Note: the PDK is modified. The flow below ran on ASAP7 with modified .lib files, in which the cells' delays, pin capacitances and power were randomly rescaled. The results are therefore not those of the original ASAP7. The other PDK files (.lef, .gds, wire RC) are unchanged.

## config.mk

```make
export PLATFORM = asap7
export DESIGN_NAME = sr_flag_arbiter
export DESIGN_NICKNAME = d
export VERILOG_FILES = /design/src/rtl/sr_arb_pkg.sv /design/src/rtl/sr_flag_bank.sv /design/src/rtl/sr_flag_arbiter.sv
export SDC_FILE = /design/constraint.sdc
export NUM_CORES = 1
export LEC_CHECK = 0
export BC_NLDM_LIB_FILES = /design/modified/asap7sc7p5t_AO_RVT_FF_nldm_211120.lib /design/modified/asap7sc7p5t_INVBUF_RVT_FF_nldm_220122.lib /design/modified/asap7sc7p5t_OA_RVT_FF_nldm_211120.lib /design/modified/asap7sc7p5t_SIMPLE_RVT_FF_nldm_211120.lib /design/modified/asap7sc7p5t_SEQ_RVT_FF_nldm_220123.lib
export BUFFER_PORTS_ARGS = -buffer_cell BUFx2_ASAP7_75t_R
export CAP_MARGIN = 20
export CORE_UTILIZATION = 52
export CORNER = BC
export DETAILED_ROUTE_END_ITERATION = 10
export GPL_TIMING_DRIVEN = 0
export PLACE_DENSITY = 0.91
export RECOVER_POWER = 100
export REMOVE_ABC_BUFFERS = 1
export SETUP_SLACK_MARGIN = 10.0
export SYNTH_ARGS = -nofsm -noshare
export SYNTH_HDL_FRONTEND = slang
export SYNTH_SLANG_ARGS = --single-unit
export TNS_END_PERCENT = 100
```

## constraint.sdc

```tcl
# times in ps, capacitances in fF
create_clock -name clk -period 280 [get_ports clk]
set_clock_uncertainty 10 [all_clocks]
set_input_delay 0 -clock clk [delete_from_list [all_inputs] [get_ports clk]]
set_output_delay 0 -clock clk [all_outputs]
set_load 2 [all_outputs]
```

## src/rtl/sr_arb_pkg.sv

```systemverilog
// Shared types, SR op encodings and the round-robin pick helper for the SR flag arbiter.
package sr_arb_pkg;

  localparam int unsigned MAX_REQ = 8;
  localparam int unsigned PTR_W   = 3;

  typedef enum logic [0:0] {
    IDLE,
    APPLY
  } state_e;

  // Encoding is {S,R}
  localparam logic [1:0] OP_HOLD = 2'b00;
  localparam logic [1:0] OP_CLR  = 2'b01;
  localparam logic [1:0] OP_SET  = 2'b10;
  localparam logic [1:0] OP_INV  = 2'b11;

  // First active requester found searching upward from ptr+1, wrapping at nreq.
  function automatic logic [PTR_W-1:0] rr_pick(input logic [MAX_REQ-1:0] req,
                                               input logic [PTR_W-1:0]   ptr,
                                               input int unsigned        nreq);
    logic [PTR_W-1:0] win;
    logic             found;
    int unsigned      cand;
    win   = '0;
    found = 1'b0;
    for (int unsigned i = 1; i <= MAX_REQ; i++) begin
      if (i <= nreq) begin
        cand = (32'(ptr) + i) % nreq;
        if (!found && req[cand[PTR_W-1:0]]) begin
          win   = cand[PTR_W-1:0];
          found = 1'b1;
        end
      end
    end
    return win;
  endfunction

endpackage

```

## src/rtl/sr_flag_bank.sv

```systemverilog
// Bank of SR flag bits; clr_all wins over a write, out-of-range indices write nothing.
module sr_flag_bank
  import sr_arb_pkg::*;
#(
  parameter int unsigned NFLAG = 8,
  parameter int unsigned IDX_W = (NFLAG > 1) ? $clog2(NFLAG) : 1
) (
  input  logic             clk,
  input  logic             rst,
  input  logic             wr_en,
  input  logic [IDX_W-1:0] wr_idx,
  input  logic             s,
  input  logic             r,
  input  logic             clr_all,
  output logic [NFLAG-1:0] flags
);

  logic [NFLAG-1:0] flags_q, flags_d;

  always_comb begin
    flags_d = flags_q;
    if (clr_all) begin
      flags_d = '0;
    end else if (wr_en) begin
      for (int i = 0; i < NFLAG; i++) begin
        if (wr_idx == IDX_W'(i)) begin
          unique case ({s, r})
            OP_SET:          flags_d[i] = 1'b1;
            OP_CLR:          flags_d[i] = 1'b0;
            OP_HOLD, OP_INV: flags_d[i] = flags_q[i];
          endcase
        end
      end
    end
  end

  always_ff @(posedge clk or posedge rst) begin
    if (rst) begin
      flags_q <= '0;
    end else begin
      flags_q <= flags_d;
    end
  end

  assign flags = flags_q;

endmodule

```

## src/rtl/sr_flag_arbiter.sv

```systemverilog
// Round-robin arbiter serialising SR set/clear/hold requests onto a shared flag bank.
module sr_flag_arbiter
  import sr_arb_pkg::*;
#(
  parameter int unsigned NREQ  = 4,
  parameter int unsigned NFLAG = 8,
  localparam int unsigned IDX_W = (NFLAG > 1) ? $clog2(NFLAG) : 1
) (
  input  logic                  clk,
  input  logic                  rst,
  input  logic [NREQ-1:0]       req,
  input  logic [NREQ-1:0]       op_s,
  input  logic [NREQ-1:0]       op_r,
  input  logic [NREQ*IDX_W-1:0] idx,
  input  logic                  clr_all,
  output logic [NREQ-1:0]       gnt,
  output logic                  err,
  output logic                  busy,
  output logic [NFLAG-1:0]      flags
);

  localparam logic [PTR_W-1:0] PTR_RST = PTR_W'(NREQ - 1);

  state_e           state_q, state_d;
  logic [PTR_W-1:0] rr_q, rr_d;
  logic [PTR_W-1:0] win_q, win_d;
  logic             s_q, s_d, r_q, r_d;
  logic [IDX_W-1:0] idx_q, idx_d;
  logic             op_bad, idx_bad;

  always_comb begin
    state_d = state_q;
    rr_d    = rr_q;
    win_d   = win_q;
    s_d     = s_q;
    r_d     = r_q;
    idx_d   = idx_q;
    unique case (state_q)
      IDLE: begin
        if (|req) begin
          win_d = rr_pick(MAX_REQ'(req), rr_q, NREQ);
          for (int k = 0; k < NREQ; k++) begin
            if (win_d == PTR_W'(k)) begin
              s_d   = op_s[k];
              r_d   = op_r[k];
              idx_d = idx[k*IDX_W +: IDX_W];
            end
          end
          state_d = APPLY;
        end
      end
      APPLY: begin
        rr_d    = win_q;
        state_d = IDLE;
      end
      default: state_d = IDLE;
    endcase
  end

  always_ff @(posedge clk or posedge rst) begin
    if (rst) begin
      state_q <= IDLE;
      rr_q    <= PTR_RST;
      win_q   <= '0;
      s_q     <= 1'b0;
      r_q     <= 1'b0;
      idx_q   <= '0;
    end else begin
      state_q <= state_d;
      rr_q    <= rr_d;
      win_q   <= win_d;
      s_q     <= s_d;
      r_q     <= r_d;
      idx_q   <= idx_d;
    end
  end

  // Outputs decode straight from state so an async reset clears them at once.
  always_comb begin
    busy    = (state_q == APPLY);
    op_bad  = ({s_q, r_q} == OP_INV);
    idx_bad = (32'(idx_q) >= NFLAG);
    err     = busy && (op_bad || idx_bad);
    gnt     = '0;
    for (int k = 0; k < NREQ; k++) begin
      gnt[k] = busy && (win_q == PTR_W'(k));
    end
  end

  sr_flag_bank #(
    .NFLAG (NFLAG),
    .IDX_W (IDX_W)
  ) u_bank (
    .clk     (clk),
    .rst     (rst),
    .wr_en   (busy),
    .wr_idx  (idx_q),
    .s       (s_q),
    .r       (r_q),
    .clr_all (clr_all),
    .flags   (flags)
  );

endmodule

```

## asap7_excerpts/config.mk

```make
# Excerpt of asap7/config.mk
# The design's config.mk overrides what is set with ?=.
export DONT_USE_CELLS          = *x1p*_ASAP7* *xp*_ASAP7*
export DONT_USE_CELLS          += SDF* ICG*
export MIN_ROUTING_LAYER       ?= M2
export MIN_CLK_ROUTING_LAYER   ?= M4
export MAX_ROUTING_LAYER       ?= M7
```

## asap7_excerpts/tech.lef

```lef
# Excerpt of asap7/lef/asap7_tech_1x_201209.lef
LAYER M1
  TYPE ROUTING ;
  DIRECTION VERTICAL ;
  PITCH 0.036 ;
  WIDTH 0.018 ;
END M1
LAYER M2
  TYPE ROUTING ;
  DIRECTION HORIZONTAL ;
  WIDTH 0.018 ;
  PITCH 0.045 0.036 ;
END M2
LAYER M3
  TYPE ROUTING ;
  DIRECTION VERTICAL ;
  PITCH 0.036 ;
  WIDTH 0.018 ;
END M3
LAYER M4
  TYPE ROUTING ;
  DIRECTION HORIZONTAL ;
  PITCH 0.048 ;
  WIDTH 0.024 ;
END M4
LAYER M5
  TYPE ROUTING ;
  DIRECTION VERTICAL ;
  PITCH 0.048 ;
  WIDTH 0.024 ;
END M5
LAYER M6
  TYPE ROUTING ;
  DIRECTION HORIZONTAL ;
  PITCH 0.064 ;
  WIDTH 0.032 ;
END M6
LAYER M7
  TYPE ROUTING ;
  DIRECTION VERTICAL ;
  PITCH 0.064 ;
  WIDTH 0.032 ;
  TYPE ROUTING ;
  DIRECTION VERTICAL ;
END M7
# Excerpt of asap7/lef/asap7sc7p5t_28_R_1x_220121a.lef
SITE asap7sc7p5t
  CLASS CORE ;
  SIZE 0.054 BY 0.270 ;
END asap7sc7p5t
```

## asap7_excerpts/setRC.tcl

```tcl
# Excerpt of asap7/setRC.tcl
# kohm/um and fF/um, for estimates until the routed wires are extracted.
set_layer_rc -layer M2 -resistance 4.62311E-02 -capacitance 1.84542E-01
set_layer_rc -layer M3 -resistance 3.63251E-02 -capacitance 1.53955E-01
set_layer_rc -layer M4 -resistance 2.03083E-02 -capacitance 1.89434E-01
set_layer_rc -layer M5 -resistance 1.93005E-02 -capacitance 1.71593E-01
set_layer_rc -layer M6 -resistance 1.18619E-02 -capacitance 1.76146E-01
set_layer_rc -layer M7 -resistance 1.25311E-02 -capacitance 1.47030E-01
set_wire_rc -signal -resistance 3.23151E-02 -capacitance 1.73323E-01
set_wire_rc -clock -resistance 5.13971E-02 -capacitance 1.44549E-01
```

## asap7_excerpts/modified/cells.lib

```liberty
/* Modified .lib (not the original ASAP7 values) */
/* Excerpt of the modified library that the flow read. Cells: for some kinds of gate, the type with
   the most total area after synthesis of the first run. It also covers part of the worst setup path
   after layout of the first run. Some of that path's arcs have their delay table, with only the
   index points near the path's slews and loads. The other tables are samples, cut to their first
   index points. Units and nominal conditions, the same in each file, are given once. Everything
   else is left out. */
/* /design/modified/asap7sc7p5t_AO_RVT_FF_nldm_211120.lib (modified) */
library (asap7sc7p5t_AO_RVT_FF_nldm_211120) {
  delay_model : table_lookup;
  capacitive_load_unit (1,ff);
  leakage_power_unit : "1pW";
  time_unit : "1ps";
  voltage_unit : "1V";
  nom_voltage : 0.77;
  lu_table_template (delay_template_7x7_x1) {
    variable_1 : input_net_transition;
    variable_2 : total_output_net_capacitance;
  }
  power_lut_template (power_template_7x7_x1) {
    variable_1 : input_transition_time;
    variable_2 : total_output_net_capacitance;
  }
  cell (AO32x1_ASAP7_75t_R) {
    area : 0.11664;
    leakage_power () {
      value : 91.5857;
    }
    pin (Y) {
      direction : output;
      function : "(A1 * A2 * A3) + (B1 * B2)";
      timing () {
        related_pin : "A1";
        timing_sense : positive_unate;
        timing_type : combinational;
        cell_rise (delay_template_7x7_x1) {
          index_1 ("5, 10");
          index_2 ("0.72, 1.44");
          values ( \
            "14.9754, 17.3653", \
            "16.1846, 18.5693" \
          );
        }
      }
      internal_power () {
        related_pin : "B2";
        when : "(!A1 * !A2 * !A3 * B1)";
        rise_power (power_template_7x7_x1) {
          index_1 ("5, 10, 20");
          index_2 ("0.72, 1.44");
          values ( \
            "0.206902, 0.214429", \
            "0.201014, 0.208015", \
            "0.195255, 0.197807" \
          );
        }
      }
    }
    pin (A1) {
      direction : input;
      capacitance : 0.489221;
    }
    pin (A2) {
      direction : input;
      capacitance : 0.413369;
    }
    pin (A3) {
      direction : input;
      capacitance : 0.455354;
    }
    pin (B1) {
      direction : input;
      capacitance : 0.4276;
    }
    pin (B2) {
      direction : input;
      capacitance : 0.389918;
    }
  }
}
/* /design/modified/asap7sc7p5t_INVBUF_RVT_FF_nldm_220122.lib (modified) */
library (asap7sc7p5t_INVBUF_RVT_FF_nldm_211120) {
  lu_table_template (delay_template_7x7_x1) {
    variable_1 : input_net_transition;
    variable_2 : total_output_net_capacitance;
  }
  cell (BUFx2_ASAP7_75t_R) {
    area : 0.0729;
    pin (Y) {
      direction : output;
      function : "A";
      timing () {
        related_pin : "A";
        timing_sense : positive_unate;
        timing_type : combinational;
        cell_rise (delay_template_7x7_x1) {
          index_1 ("5, 10, 20");
          index_2 ("1.44, 2.88");
          values ( \
            "18.2229, 21.507", \
            "20.4125, 23.6883", \
            "24.2929, 27.5483" \
          );
        }
      }
    }
    pin (A) {
      direction : input;
      capacitance : 0.600124;
    }
  }
  cell (BUFx6f_ASAP7_75t_R) {
    area : 0.1458;
    leakage_power () {
      value : 328.772;
    }
    pin (Y) {
      direction : output;
      function : "A";
    }
    pin (A) {
      direction : input;
      capacitance : 1.38649;
    }
  }
  cell (INVx1_ASAP7_75t_R) {
    area : 0.04374;
    leakage_power () {
      value : 44.0319;
    }
    pin (Y) {
      direction : output;
      function : "!A";
      timing () {
        related_pin : "A";
        timing_sense : negative_unate;
        timing_type : combinational;
        cell_rise (delay_template_7x7_x1) {
          index_1 ("20, 40, 80");
          index_2 ("2.88, 5.76");
          values ( \
            "19.2892, 28.4135", \
            "25.7288, 36.7303", \
            "34.6332, 49.444" \
          );
        }
      }
    }
    pin (A) {
      direction : input;
      capacitance : 0.888831;
    }
  }
}
/* /design/modified/asap7sc7p5t_OA_RVT_FF_nldm_211120.lib (modified) */
library (asap7sc7p5t_OA_RVT_FF_nldm_211120) {
  lu_table_template (delay_template_7x7_x1) {
    variable_1 : input_net_transition;
    variable_2 : total_output_net_capacitance;
  }
  cell (OA21x2_ASAP7_75t_R) {
    area : 0.10206;
    leakage_power () {
      value : 162.198;
    }
    pin (Y) {
      direction : output;
      function : "(A1 * B) + (A2 * B)";
      timing () {
        related_pin : "A1";
        timing_sense : positive_unate;
        timing_type : combinational;
        cell_rise (delay_template_7x7_x1) {
          index_1 ("5, 10, 20");
          index_2 ("1.44, 2.88, 5.76");
          values ( \
            "24.1436, 28.0499, 34.7413", \
            "26.3995, 30.3069, 36.993", \
            "30.7248, 34.5919, 41.2644" \
          );
        }
      }
    }
    pin (A1) {
      direction : input;
      capacitance : 0.531787;
    }
    pin (A2) {
      direction : input;
      capacitance : 0.557701;
    }
    pin (B) {
      direction : input;
      capacitance : 0.547236;
    }
  }
}
/* /design/modified/asap7sc7p5t_SIMPLE_RVT_FF_nldm_211120.lib (modified) */
library (asap7sc7p5t_SIMPLE_RVT_FF_nldm_250407) {
  lu_table_template (delay_template_7x7) {
    variable_1 : input_net_transition;
    variable_2 : total_output_net_capacitance;
  }
  power_lut_template (power_template_7x7) {
    variable_1 : input_transition_time;
    variable_2 : total_output_net_capacitance;
  }
  cell (AND2x2_ASAP7_75t_R) {
    area : 0.08748;
    cell_leakage_power : 159.932;
    leakage_power () {
      value : 159.932;
    }
    pin (Y) {
      direction : output;
      function : "(A * B)";
      internal_power () {
        related_pin : "B";
        rise_power (power_template_7x7) {
          index_1 ("5, 10, 20");
          index_2 ("1.44, 2.88");
          values ( \
            "1.04523, 1.08013", \
            "1.02942, 1.05993", \
            "1.00953, 1.0284" \
          );
        }
      }
    }
    pin (A) {
      direction : input;
      capacitance : 0.684288;
    }
    pin (B) {
      direction : input;
      capacitance : 0.698183;
    }
  }
  cell (AND3x1_ASAP7_75t_R) {
    area : 0.08748;
    pin (Y) {
      direction : output;
      function : "(A * B * C)";
      timing () {
        related_pin : "A";
        timing_sense : positive_unate;
        timing_type : combinational;
        cell_rise (delay_template_7x7) {
          index_1 ("20, 40, 80, 160");
          index_2 ("0.72, 1.44, 2.88");
          values ( \
            "33.1438, 37.4943, 44.9375", \
            "38.8439, 43.238, 50.873", \
            "46.9175, 51.3568, 58.9114", \
            "58.221, 62.9346, 70.6397" \
          );
        }
      }
    }
    pin (A) {
      direction : input;
      capacitance : 0.79052;
    }
    pin (B) {
      direction : input;
      capacitance : 0.741061;
    }
    pin (C) {
      direction : input;
      capacitance : 0.780955;
    }
  }
  cell (NAND2x1_ASAP7_75t_R) {
    area : 0.08748;
    cell_leakage_power : 114.646;
    leakage_power () {
      value : 114.646;
    }
    pin (Y) {
      direction : output;
      function : "(!A) + (!B)";
      timing () {
        related_pin : "A";
        timing_sense : negative_unate;
        timing_type : combinational;
        cell_rise (delay_template_7x7) {
          index_1 ("5, 10");
          index_2 ("0.72, 1.44, 2.88");
          values ( \
            "7.83249, 9.85477, 13.7858", \
            "9.48792, 11.5223, 15.4801" \
          );
        }
      }
    }
    pin (A) {
      direction : input;
      capacitance : 1.08977;
    }
    pin (B) {
      direction : input;
      capacitance : 1.09136;
    }
  }
  cell (NOR2x1_ASAP7_75t_R) {
    area : 0.08748;
    cell_leakage_power : 71.5617;
    leakage_power () {
      value : 71.5617;
    }
    pin (Y) {
      direction : output;
      function : "(!A * !B)";
      timing () {
        related_pin : "A";
        timing_sense : negative_unate;
        timing_type : combinational;
        cell_rise (delay_template_7x7) {
          index_1 ("5, 10");
          index_2 ("0.72, 1.44, 2.88");
          values ( \
            "8.58054, 10.9695, 15.642", \
            "10.1218, 12.587, 17.2829" \
          );
        }
      }
    }
    pin (A) {
      direction : input;
      capacitance : 0.947813;
    }
    pin (B) {
      direction : input;
      capacitance : 0.960645;
    }
  }
  cell (OR3x1_ASAP7_75t_R) {
    area : 0.08748;
    cell_leakage_power : 102.657;
    leakage_power () {
      value : 102.657;
    }
    pin (Y) {
      direction : output;
      function : "(A) + (B) + (C)";
      timing () {
        related_pin : "A";
        timing_sense : positive_unate;
        timing_type : combinational;
        cell_rise (delay_template_7x7) {
          index_1 ("5, 10, 20");
          index_2 ("0.72, 1.44");
          values ( \
            "11.0839, 13.3934", \
            "12.6453, 14.9577", \
            "14.7781, 17.1237" \
          );
        }
      }
    }
    pin (A) {
      direction : input;
      capacitance : 0.588326;
    }
    pin (B) {
      direction : input;
      capacitance : 0.551868;
    }
    pin (C) {
      direction : input;
      capacitance : 0.581641;
    }
  }
  cell (TIEHIx1_ASAP7_75t_R) {
    area : 0.04374;
    cell_leakage_power : 1.46159;
    leakage_power () {
      value : 1.46159;
    }
    pin (H) {
      direction : output;
      function : "1";
    }
  }
  cell (XNOR2x2_ASAP7_75t_R) {
    area : 0.16038;
    cell_leakage_power : 202.218;
    leakage_power () {
      value : 202.218;
    }
    pin (Y) {
      direction : output;
      function : "(A * B) + (!A * !B)";
      timing () {
        related_pin : "A";
        timing_sense : non_unate;
        timing_type : combinational;
        cell_rise (delay_template_7x7) {
          index_1 ("5, 10");
          index_2 ("1.44, 2.88, 5.76");
          values ( \
            "18.4544, 20.4724, 24.0954", \
            "19.4827, 21.5055, 25.1249" \
          );
        }
      }
    }
    pin (A) {
      direction : input;
      capacitance : 1.03895;
    }
    pin (B) {
      direction : input;
      capacitance : 0.973766;
    }
  }
}
/* /design/modified/asap7sc7p5t_SEQ_RVT_FF_nldm_220123.lib (modified) */
library (asap7sc7p5t_SEQ_RVT_FF_nldm_220123) {
  lu_table_template (delay_template_7x7) {
    variable_1 : input_net_transition;
    variable_2 : total_output_net_capacitance;
  }
  power_lut_template (passive_power_template_7x1) {
    variable_1 : input_transition_time;
  }
  cell (DFFASRHQNx1_ASAP7_75t_R) {
    area : 0.37908;
    leakage_power () {
      value : 364.182;
    }
    pin (QN) {
      direction : output;
      function : "IQN";
      timing () {
        related_pin : "CLK";
        timing_sense : non_unate;
        timing_type : rising_edge;
        cell_fall (delay_template_7x7) {
          index_1 ("20, 40");
          index_2 ("5.76, 11.52");
          values ( \
            "75.3052, 94.5655", \
            "80.4455, 99.7176" \
          );
        }
      }
    }
    pin (CLK) {
      direction : input;
      capacitance : 0.4629;
      internal_power () {
        when : "(!D * !RESETN * !SETN * !QN)";
        rise_power (passive_power_template_7x1) {
          index_1 ("5, 10");
          values ( \
            "0.62217, 0.613168" \
          );
        }
      }
    }
    pin (D) {
      direction : input;
      capacitance : 0.573555;
    }
    pin (RESETN) {
      direction : input;
      capacitance : 0.738676;
    }
    pin (SETN) {
      direction : input;
      capacitance : 1.0713;
    }
    ff (IQN,IQNN) {
      clear : "!SETN";
      clocked_on : "CLK";
      next_state : "!D";
      preset : "!RESETN";
    }
  }
}
```

(results with the modified .lib)
* Cells and area after synthesis of the first run, for the excerpt's cell types
** Cells by type
- DFFASRHQNx1 :: count 18, area 6.823 µm²
- AND2x2 :: count 13, area 1.137 µm²
- AO32x1 :: count 9, area 1.050 µm²
- OR3x1 :: count 11, area 0.962 µm²
- INVx1 :: count 21, area 0.919 µm²
- OA21x2 :: count 8, area 0.816 µm²
- NAND2x1 :: count 6, area 0.525 µm²
- NOR2x1 :: count 5, area 0.437 µm²
- AND3x1 :: count 4, area 0.350 µm²
- BUFx6f :: count 2, area 0.292 µm²
- XNOR2x2 :: count 1, area 0.160 µm²
- TIEHIx1 :: count 1, area 0.044 µm²
- types not in the excerpt (15) :: count 36, area 4.112 µm²
- total :: count 135, area 17.627 µm²

* Cell delays on the worst setup path of the routed design of the first run
Extracted parasitics: loads include the wires, and delays are computed at the effective capacitance, not at the whole load.
** Start of the path
- Kind :: reg2out
- Launch clock arrival :: 45.4 ps
** Arc by arc
- DFFASRHQNx1 :: timing arc CLK to QN, edge in and out rise to fall, input wire delay 0.0 ps, slew at the input 27.3 ps, load capacitance 9.63 fF, arc delay 89.4 ps, output arrival 134.8 ps
- INVx1 :: timing arc A to Y, edge in and out fall to rise, input wire delay 1.5 ps, slew at the input 77.3 ps, load capacitance 3.38 fF, arc delay 36.5 ps, output arrival 172.8 ps
- AND3x1 :: timing arc A to Y, edge in and out rise to rise, input wire delay 0.2 ps, slew at the input 46.1 ps, load capacitance 0.61 fF, arc delay 39.4 ps, output arrival 212.4 ps
- BUFx2 :: timing arc A to Y, edge in and out rise to rise, input wire delay 0.0 ps, slew at the input 15.1 ps, load capacitance 2.37 fF, arc delay 24.4 ps, output arrival 236.8 ps
** At the end point
- Data arrival time :: 237.1 ps
- Data required time :: 270.0 ps
- Path slack :: 32.9 ps

(results with the modified .lib)
==> reports/results.txt, run 1 <==
status = finished clean
area of the multi-input gates = 9.185 sq um
P&R area growth vs syn = 41.69%
area leader, netlist = DFFASRHQNx1
Port Buf Inserts = 40
Max FO, Critical Path = 11
Cell Pwr Density = 28730 nW/um^2
Worst path max stage delay = 89 ps
IO Pins = 41
switching pwr = 0.2020 mW
Worst Hold Class = in2async
final non-filler cell total = 271
vias = 1604
critical-path cell list = INVx1 -> AND3x1 -> BUFx2
initial detailed-routing violation count = 55
cells on worst reg2reg path = 5
Worst path slowest cell = DFFASRHQNx1
core area = 32.76 sq um
GRT Overall Usage = 7.970%
share of the synthesized area in the top cell type = 38.71%
Root Driver = BUFx2
cells after synthesis = 135
P_leak = 18.85 nW
syn avg cell area = 0.1306 sq um
WP buf/inv = 2
Max Slew Vio Count = 0
Setup-failing EPs final = 0
# diodes = 0
DRT Pass-1 Iters = 3
CTS tree = built
largest net degree at the start of global routing = 19
Comb power frac = 51.0%
min Tclk post-route = 247.1 ps
htree depth = 1
Final Power = 0.7177 mW
Resize count post-CTS = 0
Peak Freq = 4.046 GHz
die height = 7.822 microns
CTS max path bufs = 2
final worst-path cycle share = 88.27%
dpl cells = 229
num rows = 21
maxcap violations = 0
Critical Path Start Type = flip-flop
CTS clk-pin slew, worst paths = 27 ps
fraction of layout cells with a size suffix above 1 = 49.34%
P_int = 0.5157 mW
Fillers = 158
Yosys reg bits = 18
post-DR vias/cell = 5.919
FF-to-FF setup slack = 35 ps
Synth Cell Area = 17.63 sq um
Seq/Total Area, Yosys = 38.71%
maximum VDD drop = 17.65 mV
Clock Latency Late Sink = 46 ps
YS warnings = 1
DIE AREA = 61.18 sq um
HPWL reported at the end of detailed placement = 279 microns
Data arrival, critical path = 237 ps
unrepaired setup endpoints after global routing = no
number of buffers created by CTS = 3
Flop pwr share = 42.4%
Clk pwr share = 6.6%
critical path's top delay family = flip-flops
switching share of power = 28.14%
reg-to-reg endpoint = idx_q[0]
first-pass GRT wire length = 631 microns
Critical Path Sink Type = output pin
gr ovfl total = 0
DRC Markers = 0
Initial Util = 53.80%
DRT Wirelength = 393 microns
top post-synthesis cells by area = DFFASRHQNx1 39%, AND2x2 6.5%, AO32x1 6.0%, OR3x1 5.5%, INVx1 5.2%
Least-Margin Pin Slew = 124.3 ps
WL per Instance = 1.450 microns
unique cell type count in the Yosys netlist = 27
WS Path Type = reg2out
Fin. Hold Viols = 0
final net count = 258
worst path required time = 270 ps
Register Area = 6.823 sq um
reg-to-reg startpoint = rr_q[0]
Slew headroom = 61.17%
RD Place Congestion = 0.5052
hold_ws = 4.170 ps
vias in the first global route = 1490
Die Wd = 7.822 microns
Final ANT Viol Nets = 0
Sink Count = 18
Setup TNS Final = 0 ps
[placed cells by master, fill, tap and decap left out, drive strengths merged, types with 2 or more instances in the layout]
| cell | synthesis | routed |
|---|---|---|
| DFFASRHQN | 18 | 18 |
| AND2 | 15 | 15 |
| OR4 | 2 | 2 |
| AO21 | 8 | 8 |
| AND3 | 4 | 4 |
| BUF | 5 | 81 |
| INV | 23 | 23 |
| AND4 | 5 | 5 |
| NAND2 | 7 | 7 |
| AO221 | 6 | 6 |
| NOR2 | 5 | 5 |
| OAI21 | 4 | 5 |
| TIEHI | 1 | 18 |
| OR3 | 11 | 11 |
| AO32 | 9 | 9 |
| OA21 | 8 | 8 |
[layer usage]
layer / track usage (%) / up-vias / routed length, microns
M1: - / 647 / -
M2: 14.01 / 810 / 122
M3: 18.63 / 127 / 208
M4: 3.403 / 20 / 48
M5: 2.666 / 0 / 14
M6: 0 / 0 / 0
M7: 0 / - / 0
[logic make-up after synthesis]
group	share of synthesized area [%]
compound gates	24.07
xor+xnor	0.9098
buf+inv	9.264
flops	38.71
other cells	0.2481
simple gates	26.80
[synth_stat cells]
cell type / instances
BUFx6f: 2
AO221x1: 1
OR4x1: 2
INVx1: 21
DFFASRHQNx1: 18
XNOR2x2: 1
OAI22x1: 1
AO21x1: 8
BUFx5: 1
AND2x2: 13
NOR2x1: 5
OR3x1: 11
TIEHIx1: 1
OA211x2: 1
NAND2x2: 1
NAND3x1: 1
OAI21x1: 4
OA21x2: 8
INVx2: 2
AND3x1: 4
BUFx3: 1
AO221x2: 5
AND4x1: 5
AND2x4: 2
BUFx4: 1
NAND2x1: 6
AO32x1: 9
[per-stage QoR]
step	setup WS, ps	instance area (sq um)	utilization [%]
2_1_floorplan	35.24	17.77	-
3_3_place_gp	25.82	21.91	66.89
3_5_place_dp	22.17	21.91	66.89
4_1_cts	16.26	24.83	75.79
5_1_grt	24.12	24.98	76.24
6_report	32.85	24.98	76.24
[sequential cells by signal (all words and copies together), names as in the netlist]
signal,count
r_q,1
rr_q,2
idx_q,3
u_bank.flags,8
busy,1
win_q,2
s_q,1
[area by class of cell]
cell class              instances  share of cell area, %
well taps                      42                  4.904
inverters                      23                  4.145
flip-flops and latches         18                  27.32
clock buffers                   3                 0.8757
multi-input cells              89                  36.78
tie cells                      18                  3.152
repair buffers                 78                  22.83
[power by group through the flow]
stage	Clock, mW	Sequential, mW	Combinational (mW)
floorplan	0	0.303	0.283
global placement	0	0.307	0.339
detailed placement	0	0.309	0.343
CTS	0.0479	0.303	0.359
global route	0.0504	0.308	0.378
finish	0.0473	0.304	0.366
[worst reg2reg max path, delay by kind of cell, from the launching register on]
family / cells / stage delay [ps]
compound gates: 3 / 61
simple gates: 2 / 90
flops: 1 / 70
[repair_timing]
action	CTS	global route
setup buffers	0	1
hold buffers	37	0
hold endpoints to repair	31	0
setup endpoints to repair	0	3
[how the worst max path moves through the flow]
stage,startpoint,slack (ps),to,depth (start not counted)
after global placement,rr_q[0],26,idx_q[0],5
final,busy,33,gnt[2],3
after detailed placement,rr_q[0],22,idx_q[0],5
after CTS,rr_q[0],16,idx_q[0],5
after floorplan,rr_q[0],35,idx_q[0],5
after global routing,busy,24,gnt[2],3
No activity file was read; power rests on OpenSTA's default activity.
==> inputs of run 2 (changes only) <==
RECOVER_POWER = unset   (was 100)
(results with the modified .lib)
==> run 2 against run 1 <==
  * Final cell count unchanged
  * Setup slack got worse by 4.3 ps
  * Hold slack got worse by 0.094 ps
  * Register-to-register slack about the same
  * Die area unchanged
  * Maximum frequency decreased by 1.7%
  * Critical endpoint unchanged
==> reports/results.txt, run 2 (synthesis results as in run 1) <==
die height = 7.822 microns (unchanged)
final non-filler cell total = 271 (unchanged)
num rows = 21 (unchanged)
first-pass GRT wire length = 631 microns (unchanged)
status = finished clean
most frequent cells in the layout = 80 x BUFx2, 21 x INVx1, 18 x DFFASRHQNx1, 18 x TIEHIx1, 13 x AND2x2
Worst Hold Class = in2async
Critical Path Sink Type = output pin
Root Driver = BUFx2
reg-to-reg endpoint = idx_q[0]
Fillers = 157 (-0.63%)
Comb power frac = 51.1% (about the same)
Cell Pwr Density = 28710 nW/um^2 (about the same)
Max Slew Vio Count = 0 (unchanged)
Peak Freq = 3.978 GHz (-1.7%)
dpl cells = 229 (unchanged)
Least-Margin Pin Slew = 124.3 ps (+0.005356 ps)
htree depth = 1 (unchanged)
cells on worst reg2reg path = 5 (unchanged)
core area = 32.76 sq um (unchanged)
max reg flops = 8 (unchanged)
# diodes = 0 (unchanged)
Fin. Hold Viols = 0 (unchanged)
Clk pwr share = 6.6% (about the same)
P&R area growth vs syn = 42.02%
M2 Wirelength = 121 microns (-0.82%)
reg-to-reg startpoint = rr_q[0]
M3 wire length = 209 microns (+0.48%)
Slew headroom = 61.16% (about the same)
initial detailed-routing violation count = 45 (-18%)
Setup TNS Final = 0 ps (unchanged)
Worst path slowest cell = DFFASRHQNx1
GRT Overall Usage = 7.970% (unchanged)
DRT Wirelength = 393 microns (unchanged)
gr ovfl total = 0 (unchanged)
WL M4 = 47 microns (-2.1%)
vias in the first global route = 1490 (unchanged)
maximum VDD drop = 17.63 mV (-0.11%)
DRC Markers = 0 (unchanged)
Resize count post-CTS = 0 (unchanged)
final worst-path cycle share = 89.79% (+1.5 points)
Setup-failing EPs final = 0 (unchanged)
number of buffers created by CTS = 3 (unchanged)
final net count = 258 (unchanged)
largest net degree at the start of global routing = 19 (unchanged)
WS Path Type = reg2out
HPWL reported at the end of detailed placement = 279 microns (unchanged)
CTS clk-pin slew, worst paths = 27 ps (about the same)
IO Pins = 41 (unchanged)
WL per Instance = 1.450 microns (unchanged)
unrepaired setup endpoints after global routing = no
crit path launch = busy
CP Capture Point = gnt[2]
Port Buf Inserts = 40 (unchanged)
DIE AREA = 61.18 sq um (unchanged)
Sink Count = 18 (unchanged)
vias = 1619 (+0.94%)
CTS max path bufs = 2 (unchanged)
P_leak = 18.95 nW (+0.55%)
Critical Path Start Type = flip-flop
Final ANT Viol Nets = 0 (unchanged)
Flop pwr share = 42.4% (about the same)
CTS tree = built
min Tclk post-route = 251.4 ps (+4.253 ps)
FF-to-FF setup slack = 35 ps (about the same)
fraction of layout cells with a size suffix above 1 = 49.78% (+0.44 points)
Die Wd = 7.822 microns (unchanged)
Clock Latency Late Sink = 46 ps (about the same)
RD Place Congestion = 0.5052 (unchanged)
critical-path cell list = INVx1 -> AND3x1 -> BUFx2
switching share of power = 28.17% (+0.031 points)
Register Area = 6.823 sq um (unchanged)
P_int = 0.5162 mW (+0.11%)
maxcap violations = 0 (unchanged)
post-DR vias/cell = 5.974 (+0.94%)
switching pwr = 0.2025 mW (+0.26%)
area of the multi-input gates = 9.244 sq um (+0.63%)
commonest non-fill, non-tap cell in the layout = BUFx2
DRT Pass-1 Iters = 3 (unchanged)
Max FO, Critical Path = 11 (unchanged)
Worst path max stage delay = 92 ps (+3 ps)
worst path required time = 270 ps (about the same)
Data arrival, critical path = 241 ps (+4 ps)
Initial Util = 53.80% (unchanged)
run 2: worst min path at each step:
stage | to | cells past startpoint
6_report | u_bank.flags[6] | 4
5_1_grt | s_q | 5
4_1_cts | idx_q[2] | 5
3_5_place_dp | u_bank.flags[5] | 2
3_3_place_gp | u_bank.flags[6] | 2
2_1_floorplan | busy | 1
run 2: through the flow:
| step | hold slack [ps] | setup slack [ps] | utilization [%] | instance area, sq um | power (mW) |
|---|---|---|---|---|---|
| after floorplan | -1.901 | 35.24 | - | 17.77 | 0.5865 |
| after global placement | 21.37 | 25.82 | 66.89 | 21.91 | 0.6461 |
| after detailed placement | 21.87 | 22.17 | 66.89 | 21.91 | 0.6520 |
| after CTS | 2.385 | 16.26 | 75.79 | 24.83 | 0.7098 |
| after global routing | 2.504 | 19.78 | 76.41 | 25.03 | 0.7370 |
| final | 4.076 | 28.60 | 76.41 | 25.03 | 0.7187 |
run 2: per-layer routing:
metal  GRT usage (%)  vias to the layer above  part of all wire, %
M7                 0                        -                    0
M1                 -                      647                    -
M2             14.01                      822                   31
M4             3.403                       20                   12
M5             2.666                        0                  3.6
M3             18.63                      130                   53
M6                 0                        0                    0
run 2: what timing repair did:
action	CTS	global route
endpoints found under the setup margin	0	3
endpoints found under the hold margin	31	0
setup buffers	0	1
hold buffers	37	0
run 2: worst max-delay path: cells and delay by family, from the launching register on:
| kind | cells | cell delay, ps |
|---|---|---|
| AND/OR/NAND/NOR | 1 | 40 |
| buffers and inverters | 2 | 62 |
| flip-flops | 1 | 92 |
run 2: final cells by class:
cell class	instances	area share, %
clock buffers	3	0.8736
inverters	23	4.135
multi-input cells	89	36.92
flip-flops and latches	18	27.26
well taps	42	4.892
tie cells	18	3.145
repair buffers	78	22.77
run 2: power by group through the flow:
stage	Clock [mW]	Sequential [mW]	Combinational (mW)
3_5_place_dp	0	0.309	0.343
4_1_cts	0.0479	0.303	0.359
5_1_grt	0.0504	0.308	0.379
3_3_place_gp	0	0.307	0.339
2_1_floorplan	0	0.303	0.283
6_report	0.0472	0.305	0.367
==> inputs of run 3 (changes only) <==
SETUP_SLACK_MARGIN = 30.0   (was 10.0)
(results with the modified .lib)
==> run 3 against run 2 <==
  * Final cell count increased by 1.1%
  * Critical path type is now reg2reg
  * Setup slack improved by 3.7 ps
  * Largest power group unchanged
  * Core utilization increased by 0.89 points
  * Via count decreased by 1.2%
  * Sequential share of layout area decreased by 0.31 points
==> reports/results.txt, run 3 (synthesis results as in run 1) <==
status = finished clean
gr ovfl total = 0 (unchanged)
RD Place Congestion = 0.5052 (unchanged)
Peak Freq = 4.037 GHz (+1.5%)
Worst Min Path Start = idx[8]
Root Driver = BUFx2
Clk pwr share = 6.6% (about the same)
Max Slew Vio Count = 0 (unchanged)
die height = 7.822 microns (unchanged)
WHS Path Cells = 5
CTS clk-pin slew, worst paths = 29 ps (about the same)
CTS tree = built
Worst path max stage delay = 67 ps (-26 ps)
# diodes = 0 (unchanged)
num rows = 21 (unchanged)
dpl ws = 22.17 ps (unchanged)
first-pass GRT wire length = 643 microns (+1.9%)
fraction of layout cells with a size suffix above 1 = 50.86% (+1.1 points)
Clock Latency Late Sink = 47 ps (about the same)
Comb power frac = 52.5% (+1.4 points)
Sink Count = 18 (unchanged)
Setup TNS Final = 0 ps (unchanged)
final net count = 261 (+1.2%)
setup ws final = 32.31 ps (+3.717 ps)
unrepaired setup endpoints after global routing = yes
commonest non-fill, non-tap cell in the layout = BUFx2
P&R area growth vs syn = 43.67%
Max FO, Critical Path = 11 (unchanged)
Port Buf Inserts = 40 (unchanged)
htree depth = 1 (unchanged)
Die Wd = 7.822 microns (unchanged)
Least-Margin Pin Slew = 122.8 ps (-1.478 ps)
maxcap violations = 0 (unchanged)
maximum VDD drop = 18.60 mV (+5.5%)
DIE AREA = 61.18 sq um (unchanged)
Resize count post-CTS = 0 (unchanged)
P_leak = 19.31 nW (+1.9%)
cells on worst reg2reg path = 6 (+1)
final worst-path cycle share = 88.46% (-1.3 points)
initial detailed-routing violation count = 49 (+8.9%)
HPWL reported at the end of detailed placement = 279 microns (unchanged)
Fin. Hold Viols = 0 (unchanged)
Slew headroom = 61.63% (+0.46 points)
Critical Path Start Type = flip-flop
Worst path slowest cell = DFFASRHQNx1
post-DR vias/cell = 5.836 (-2.3%)
Data arrival, critical path = 269 ps (+28 ps)
Flop pwr share = 40.9% (-1.5 points)
number of buffers created by CTS = 3 (unchanged)
Worst Hold Class = in2reg
min Tclk post-route = 247.7 ps (-3.717 ps)
WL per Instance = 1.380 microns (-4.9%)
critical-path cell list = AND2x4 -> OAI21x1 -> BUFx6f -> AND4x1 -> AO21x1 -> AO221x2
Final ANT Viol Nets = 0 (unchanged)
core area = 32.76 sq um (unchanged)
max reg flops = 8 (unchanged)
reg-to-reg endpoint = idx_q[0]
switching pwr = 0.2027 mW (+0.10%)
Worst Hold Endpoint = idx_q[2]
vias in the first global route = 1506 (+1.1%)
Fillers = 153 (-2.5%)
most frequent cells in the layout = 80 x BUFx2, 21 x INVx1, 18 x DFFASRHQNx1, 18 x TIEHIx1, 13 x AND2x2
worst path required time = 301 ps (+31 ps)
vias = 1599 (-1.2%)
WS Path Type = reg2reg
DRT Wirelength = 378 microns (-3.8%)
Critical Path Sink Type = flip-flop
DRT Pass-1 Iters = 4 (+1)
P_int = 0.5300 mW (+2.7%)
switching share of power = 27.66% (-0.51 points)
DRC Markers = 0 (unchanged)
Setup-failing EPs final = 0 (unchanged)
Cell Pwr Density = 28930 nW/um^2 (+0.77%)
GRT Overall Usage = 8.116% (+0.15 points)
reg-to-reg startpoint = rr_q[0]
IO Pins = 41 (unchanged)
Initial Util = 53.80% (unchanged)
final non-filler cell total = 274 (+1.1%)
largest net degree at the start of global routing = 19 (unchanged)
CTS max path bufs = 2 (unchanged)
dpl cells = 229 (unchanged)
FF-to-FF setup slack = 32 ps (-3 ps)
[run 3: worst max path at each step]
| stage | startpoint | to | slack, ps | cells after the start |
|---|---|---|---|---|
| 6_report | rr_q[0] | idx_q[0] | 32 | 6 |
| 5_1_grt | rr_q[0] | idx_q[0] | 28 | 6 |
| 4_1_cts | rr_q[0] | idx_q[0] | 32 | 6 |
| 3_5_place_dp | rr_q[0] | idx_q[0] | 22 | 5 |
| 3_3_place_gp | rr_q[0] | idx_q[0] | 26 | 5 |
| 2_1_floorplan | rr_q[0] | idx_q[0] | 35 | 5 |
[run 3: area by class of cell]
cell class	instances	area (sq um)	area share, %
timing repair buffer	82	6.109	24.12
sequential	18	6.823	26.94
inverter	23	1.035	4.088
clock buffer	3	0.2187	0.8636
tap	42	1.225	4.836
multi-input combinational	88	9.127	36.04
tie	18	0.7873	3.109
[run 3: timing repair]
action	in CTS	in global routing
pin swaps	1	0
setup endpoints to repair	8	5
endpoints found under the hold margin	31	0
hold buffers	37	0
setup buffers	3	2
gates cloned	0	0
[run 3: power by group through the flow]
stage          Combinational [mW]  Clock (mW)  Sequential [mW]
4_1_cts                     0.372      0.0479            0.300
5_1_grt                     0.398      0.0509            0.303
2_1_floorplan               0.283           0            0.303
6_report                    0.385      0.0480            0.300
3_3_place_gp                0.339           0            0.307
3_5_place_dp                0.343           0            0.309
[run 3: metal layers]
layer | routed length (microns) | global-route usage [%] | part of all wire [%] | vias up
M6 | 0 | 0 | 0 | 0
M7 | 0 | 0 | 0 | -
M2 | 119 | 14.40 | 31 | 798
M1 | - | - | - | 651
M4 | 45 | 3.611 | 12 | 15
M3 | 201 | 18.95 | 53 | 135
M5 | 11 | 2.450 | 2.9 | 0
[run 3: worst max-delay path, delay by kind of cell (launching register included)]
family | cells | cell delay, ps
buffers and inverters | 1 | 27
AOI/OAI and AO/OA | 3 | 48
DFF | 1 | 67
and+or+nand+nor | 2 | 77
[run 3: through the flow]
step           cell area, sq um  power, mW  util [%]  hold slack [ps]
6_report                  25.33     0.7327     77.30            2.733
4_1_cts                   25.15     0.7207     76.77            2.385
5_1_grt                   25.33     0.7513     77.30            1.477
3_5_place_dp              21.91     0.6520     66.89            21.87
2_1_floorplan             17.77     0.5865         -           -1.901
3_3_place_gp              21.91     0.6461     66.89            21.37
